`config.mk`:
```
export PLATFORM = ihp-sg13g2
export DESIGN_NAME = probe_capture_la
export DESIGN_NICKNAME = d
export VERILOG_FILES = /design/src/rtl/probe_capture_pkg.sv /design/src/rtl/probe_capture_ram.sv /design/src/rtl/probe_capture_la.sv
export SDC_FILE = /design/constraint.sdc
export NUM_CORES = 2
export LEC_CHECK = 0
export ABC_AREA = 1
export CELL_PAD_IN_SITES_DETAIL_PLACEMENT = 0
export CELL_PAD_IN_SITES_GLOBAL_PLACEMENT = 1
export CORE_UTILIZATION = 30
export CTS_CLUSTER_DIAMETER = 30
export DETAILED_ROUTE_END_ITERATION = 8
export DONT_BUFFER_PORTS = 1
export PLACE_DENSITY = 0.62
export SYNTH_ARGS = -nofsm -noshare
export SYNTH_HDL_FRONTEND = slang
export SYNTH_SLANG_ARGS = --single-unit
```
`constraint.sdc`:
```
create_clock -name clk_i -period 2.4 [get_ports clk_i]
set_clock_uncertainty 0.15 [all_clocks]
set_input_delay 0.12 -clock clk_i [delete_from_list [all_inputs] [get_ports clk_i]]
set_output_delay 0.12 -clock clk_i [all_outputs]
set_load 0.005 [all_outputs]
```
`src/rtl/probe_capture_pkg.sv`:
```
// probe_capture_pkg: shared state encoding and trigger mode constants for the probe capture core
package probe_capture_pkg;
  typedef enum logic [2:0] {
    ST_IDLE    = 3'd0,
    ST_PREFILL = 3'd1,
    ST_WAIT    = 3'd2,
    ST_POST    = 3'd3,
    ST_DONE    = 3'd4
  } state_t;
  localparam logic [1:0] TM_LEVEL  = 2'b00;
  localparam logic [1:0] TM_ENTRY  = 2'b01;
  localparam logic [1:0] TM_CHANGE = 2'b10;
endpackage

```
`src/rtl/probe_capture_ram.sv`:
```
// probe_capture_ram: simple dual-port sample buffer, sync write, registered sync read
module probe_capture_ram #(
  parameter int W = 9,
  parameter int DEPTH = 256,
  localparam int AW = $clog2(DEPTH)
) (
  input  logic          clk_i,
  input  logic          rst_n_i,
  input  logic          we_i,
  input  logic [AW-1:0] wa_i,
  input  logic [W-1:0]  wd_i,
  input  logic [AW-1:0] ra_i,
  output logic [W-1:0]  rd_o
);
  logic [W-1:0] mem [DEPTH];
  always_ff @(posedge clk_i)
    if (we_i) mem[wa_i] <= wd_i;
  always_ff @(posedge clk_i or negedge rst_n_i)
    if (!rst_n_i) rd_o <= '0;
    else rd_o <= mem[ra_i];
endmodule

```
`src/rtl/probe_capture_la.sv`:
```
// probe_capture_la: circular-buffer probe capture with mask/value, entry and change triggers
module probe_capture_la
  import probe_capture_pkg::*;
#(
  parameter int PROBE_W = 9,
  parameter int DEPTH = 256,
  localparam int AW = $clog2(DEPTH)
) (
  input  logic               clk_i,
  input  logic               rst_n_i,
  input  logic [PROBE_W-1:0] probe_i,
  input  logic               arm_i,
  input  logic               abort_i,
  input  logic [PROBE_W-1:0] trig_mask_i,
  input  logic [PROBE_W-1:0] trig_value_i,
  input  logic [1:0]         trig_mode_i,
  input  logic [7:0]         trig_count_i,
  input  logic [AW-1:0]      post_len_i,
  input  logic [AW-1:0]      rd_addr_i,
  output logic [PROBE_W-1:0] rd_data_o,
  output logic [2:0]         state_o,
  output logic               busy_o,
  output logic               done_o
);
  state_t state, state_nx;
  logic [PROBE_W-1:0] mask, value, prev;
  logic [1:0] mode;
  logic [7:0] tcount, ev_cnt, tc_eff;
  logic [AW-1:0] post_len, pre, pre_in, wr_ptr, cnt;
  logic prev_valid, m, m_prev, ev, trig, start;
  assign busy_o = state inside {ST_PREFILL, ST_WAIT, ST_POST};
  assign done_o = state == ST_DONE;
  assign state_o = state;
  assign start = arm_i && !abort_i && (state == ST_IDLE || state == ST_DONE);
  assign pre_in = AW'(DEPTH - 1) - post_len_i;
  assign pre = AW'(DEPTH - 1) - post_len;
  assign m = ((probe_i ^ value) & mask) == '0;
  assign m_prev = ((prev ^ value) & mask) == '0;
  assign ev = (mode == TM_ENTRY) ? m & prev_valid & !m_prev :
              (mode == TM_CHANGE) ? prev_valid & (|((probe_i ^ prev) & mask)) : m;
  assign tc_eff = (tcount == 8'd0) ? 8'd1 : tcount;
  assign trig = state == ST_WAIT && ev && ({1'b0, ev_cnt} + 9'd1 == {1'b0, tc_eff});
  always_comb begin
    state_nx = state;
    if (abort_i) state_nx = ST_IDLE;
    else case (state)
      ST_IDLE, ST_DONE: if (arm_i) state_nx = (pre_in == '0) ? ST_WAIT : ST_PREFILL;
      ST_PREFILL: if (cnt == pre - AW'(1)) state_nx = ST_WAIT;
      ST_WAIT: if (trig) state_nx = (post_len == '0) ? ST_DONE : ST_POST;
      ST_POST: if (cnt == post_len - AW'(1)) state_nx = ST_DONE;
      default: state_nx = ST_IDLE;
    endcase
  end
  always_ff @(posedge clk_i or negedge rst_n_i)
    if (!rst_n_i) begin
      state <= ST_IDLE;
      wr_ptr <= '0;
      cnt <= '0;
      ev_cnt <= '0;
      prev_valid <= 1'b0;
      prev <= '0;
      mask <= '0;
      value <= '0;
      mode <= TM_LEVEL;
      tcount <= '0;
      post_len <= '0;
    end else begin
      state <= state_nx;
      if (start) begin
        mask <= trig_mask_i;
        value <= trig_value_i;
        mode <= trig_mode_i;
        tcount <= trig_count_i;
        post_len <= post_len_i;
        ev_cnt <= '0;
        prev_valid <= 1'b0;
        cnt <= '0;
      end
      if (busy_o) begin
        wr_ptr <= wr_ptr + AW'(1);
        prev <= probe_i;
        prev_valid <= 1'b1;
        cnt <= (state_nx != state) ? '0 : cnt + AW'(1);
      end
      if (state == ST_WAIT && ev) ev_cnt <= ev_cnt + 8'd1;
    end
  // wr_ptr is frozen outside capture, so in DONE it is the oldest sample
  probe_capture_ram #(.W(PROBE_W), .DEPTH(DEPTH)) u_ram (
    .clk_i(clk_i),
    .rst_n_i(rst_n_i),
    .we_i(busy_o),
    .wa_i(wr_ptr),
    .wd_i(probe_i),
    .ra_i(wr_ptr + rd_addr_i),
    .rd_o(rd_data_o)
  );
endmodule

```
==> flow_results.org <==
** Outcome
- Result of the run :: finished, violations left
- Violations in the final reports :: max-fanout violations, negative setup slack

** Finish
- Final instance count without filler cells :: 18800
- Relative to the synthesized area, the layout overhead comes to 37.4%.
- Number of fill cells :: 44200
- Proportion of layout cells with a drive suffix above 1 :: 13.7%
- The final layout contains 18200 nets.

** Drt
- Remaining antenna violation count :: 0
- The routed layout has 101000 vias.
- Wires add up to 522000 µm.
- Number of vias per cell :: 5.39
- After the first detailed-routing iteration, the DRC count stood at 4489.
- After detailed routing, the average wire length per cell comes to 27.8 µm.
- The first detailed-routing pass took 5 iterations.
- Final routed DRC violation total :: 0

** Pwr
- For this design the total switching power over the nets is 55.9 mW.
- Max IR drop VDD :: 63000 µV
- Clock power frac :: 44.7%
- Leakage component of the power :: 29300 nW
- Internal power comes to 144 mW.
- Switching part of the total :: 28.0%
- Power density relative to cell area :: 663 nW/µm²
- Combinational power share :: 29.1%
- Overall power consumption :: 200 mW
- Registers are responsible for 26.2% of the overall power.

** Timing
- Static timing analysis puts the maximum clock frequency at 0.393 GHz.
- Number of failing hold endpoints at the final stage :: 0
- Setup violations remaining at the end of the flow were counted as 9.
- Relative slew slack :: 81.7%
- The max-fanout violation count was 4.
- Final critical delay including setup and external delays :: 2.55 ns
- Setup repair after global routing could not meet its margin everywhere.
- Number of max-slew violations in the final report :: 0
- Worst-Margin Slew :: 0.459 ns
- The final critical path takes up 106% of the cycle.
- Final setup margin :: -0.145 ns

** Placement
- At the end of routability-driven placement, the weighted congestion stood at 0.475.
- In this run, placement finished with an instance count of 16900.
- Placed wire-length estimate after detailed placement :: 393000 µm
- Buffers placed on the I/O ports in this run total 0.

** Setup path
- STA classifies the critical path startpoint as a flip-flop.
- STA puts the critical path data required time at 2.69 ns.
- Of all nets on the critical path, the largest fanout is 6.
- Critical path class :: reg2reg
- STA classifies the critical path endpoint as a flip-flop.
- Worst endpoint data arrival time :: 2.83 ns

** Clocking
- The clock net in this run drives a total of 2386 sinks.
- CTS placed an instance of sg13g2_buf_16 at the clock tree root.
- Number of buffers on the longest clock path :: 5
- Inserted Clock Buffers :: 1006
- TritonCTS built the clock tree.
- Clock-pin slew was measured on the worst setup and hold paths at 0.02 ns.
- Clock latency reported for the late side of the worst-skew pair :: 0.59 ns
- Number of H-tree branching levels :: 7

** GRT
- The first global-routing pass estimated 764000 µm of wire.
- Global-route congestion overflow total :: 0
- The number of antenna violations at the first check in global routing came to 11.
- Pin count of the biggest net entering global routing :: 83
- Vias in the first global route :: 104000
- Global-route total usage across every layer :: 8.35%

** Die
- The design received a total of 0 well taps at floorplan.
- For this design the top-level I/O count stands at 71.
- Measured along the y axis, the die boundary spans 890 µm.
- The initial utilization of the core area, before any placement, comes to 30.2%.
- The core region is 726000 µm².
- Number of rows in the core area :: 225
- Die Span X :: 890 µm
- Die area :: 791000 µm²

** Logic synthesis
- Number of distinct standard cells referenced by the synthesized netlist :: 33
- Register bit count reported by yosys :: 2386
- Sorting the synthesized cells by area gives the leading types as sg13g2_dfrbpq_1, sg13g2_o21ai_1, sg13g2_nand2_1.
- In the synthesized netlist, the number of instances is 13600.
- A synthesized cell averages 16.1 µm².
- Synth Flop Type :: sg13g2_dfrbpq_1
- For this run, the number of Yosys warnings is 1.
- The biggest area contributor in the post-synthesis netlist is sg13g2_dfrbpq_1.
- Share of the synthesized area in the top cell type :: 53.4%
- Cell area after technology mapping :: 219000 µm²
- Library cell with the highest instance count after synthesis :: sg13g2_nand2_1
- Of the synthesized area, sequential elements account for 53.4%.
- Top post-synthesis cells by count :: sg13g2_nand2_1, sg13g2_o21ai_1, sg13g2_dfrbpq_1

** Flow run
- Across the run, the number of max-cap violations was 0.

** Min path
- Hold crit path type :: reg2reg
## kinds of logic after synthesis
logic type	after synthesis	synth area share, %
compound gates	3943	16.4
xor+xnor	54	0.358
buf+inv	1676	8.51
flops	2386	53.4
mux	375	3.11
other cells	1	0.00331
simple gates	5211	18.3
## metal layers
metal   track usage, %  vias to the layer above  wire, µm
Metal1               -                    54300         -
Metal2            18.8                    45600    264000
Metal3            14.7                     1132    246000
Metal4           0.121                       36     10400
Metal5          0.0301                        -       796
## what timing repair did
item / in CTS / in global routing
pin swaps: 119 / 119
endpoints found under the hold margin: 485 / 2
hold buffers: 121 / 2
cloned: 0 / 0
setup buffers: 30 / 30
setup endpoints to repair: 9 / 187
resized for setup: 158 / 123
## cells in the final DEF (no fill, tap or decap), drive strengths merged, types with 10 or more instances in the layout
| cell type | count |
|---|---|
| o21ai | 3205 |
| dfrbpq | 2386 |
| xor2 | 15 |
| a21oi | 737 |
| and2 | 167 |
| inv | 779 |
| nand2 | 3783 |
| nand3 | 386 |
| nand2b | 10 |
| mux2 | 375 |
| nor2 | 231 |
| buf | 3581 |
| xnor2 | 39 |
| dlygate4sd3 | 122 |
| nor2b | 613 |
| nor3 | 16 |
| tiehi | 2304 |
## critical path, stage by stage (launching register included)
cell             delay (ns)
sg13g2_dfrbpq_1        0.18
sg13g2_xnor2_1         0.12
sg13g2_o21ai_1         0.18
sg13g2_nand2_2         0.07
sg13g2_o21ai_1         0.09
sg13g2_buf_1           0.12
sg13g2_nand2_2         0.04
sg13g2_o21ai_1         0.06
sg13g2_xnor2_1         0.16
sg13g2_buf_8           0.13
sg13g2_buf_8           0.08
sg13g2_buf_2           0.11
sg13g2_nand3_1         0.32
sg13g2_nand3_1         0.10
sg13g2_nand3_1         0.14
sg13g2_buf_2           0.13
sg13g2_nand2_2         0.07
sg13g2_nor2_2          0.07
sg13g2_a21oi_2         0.06
## power groups by stage
stage,clock network (mW),logic (mW),registers [mW]
floorplan,0,32.3,52.2
global placement,0,55.8,52.7
detailed placement,0,55.8,52.7
CTS,89.5,57.8,52.4
global route,91.8,63.8,52.6
finish,89.1,58.1,52.4
## stage by stage
step                      setup slack (ns)  cell area [µm²]  util, %  hold slack (ns)  TNS [ns]
after CTS                           -0.137           300000     41.3          0.00940     -8.19
after floorplan                      0.612           236000        -           0.0670         0
after detailed placement            -0.526           244000     33.6           0.0765     -3.99
final                               -0.145           301000     41.4            0.131    -0.725
after global placement              -0.422           244000     33.6           0.0753     -3.08
after global routing                -0.302           301000     41.4          0.00279     -2.48
## sequential cells by signal, summed over array words and instances, names as in the netlist
signal      count
tcount          8
ev_cnt          8
mode            2
u_ram.rd_o      9
post_len        8
mask            9
prev            9
state_o         3
prev_valid      1
wr_ptr          8
cnt             8
u_ram.mem    2304
value           9
## final cells by class
type | count | area [µm²] | share of cell area [%]
Antenna cell | 3 | 16.3 | 0.00543
Clock buffer | 1146 | 49900 | 16.6
Clock inverter | 499 | 3240 | 1.07
Inverter | 280 | 1590 | 0.528
Multi-Input combinational cell | 9583 | 83800 | 27.9
Sequential cell | 2386 | 117000 | 38.8
Tie cell | 2304 | 16700 | 5.56
Timing Repair Buffer | 2557 | 28800 | 9.58
## worst paths after layout
kind / from / endpoint / slack, ns / depth (start not counted)
max: wr_ptr[1]$_DFFE_PN0P_ / u_ram.rd_o[2]$_DFF_PN0_ / -0.15 / 18
min: u_ram.mem[67][8]$_DFFE_PP_ / u_ram.mem[67][8]$_DFFE_PP_ / 0.13 / 2
max reg2reg: wr_ptr[1]$_DFFE_PN0P_ / u_ram.rd_o[2]$_DFF_PN0_ / -0.15 / 18
min reg2reg: u_ram.mem[67][8]$_DFFE_PP_ / u_ram.mem[67][8]$_DFFE_PP_ / 0.13 / 2
max in group asynchronous: rst_n_i / mask[0]$_DFFE_PN0P_ / 1.07 / 5
min in group asynchronous: rst_n_i / cnt[4]$_DFFE_PN0P_ / 0.23 / 2
(Power assumes the default switching activity.)
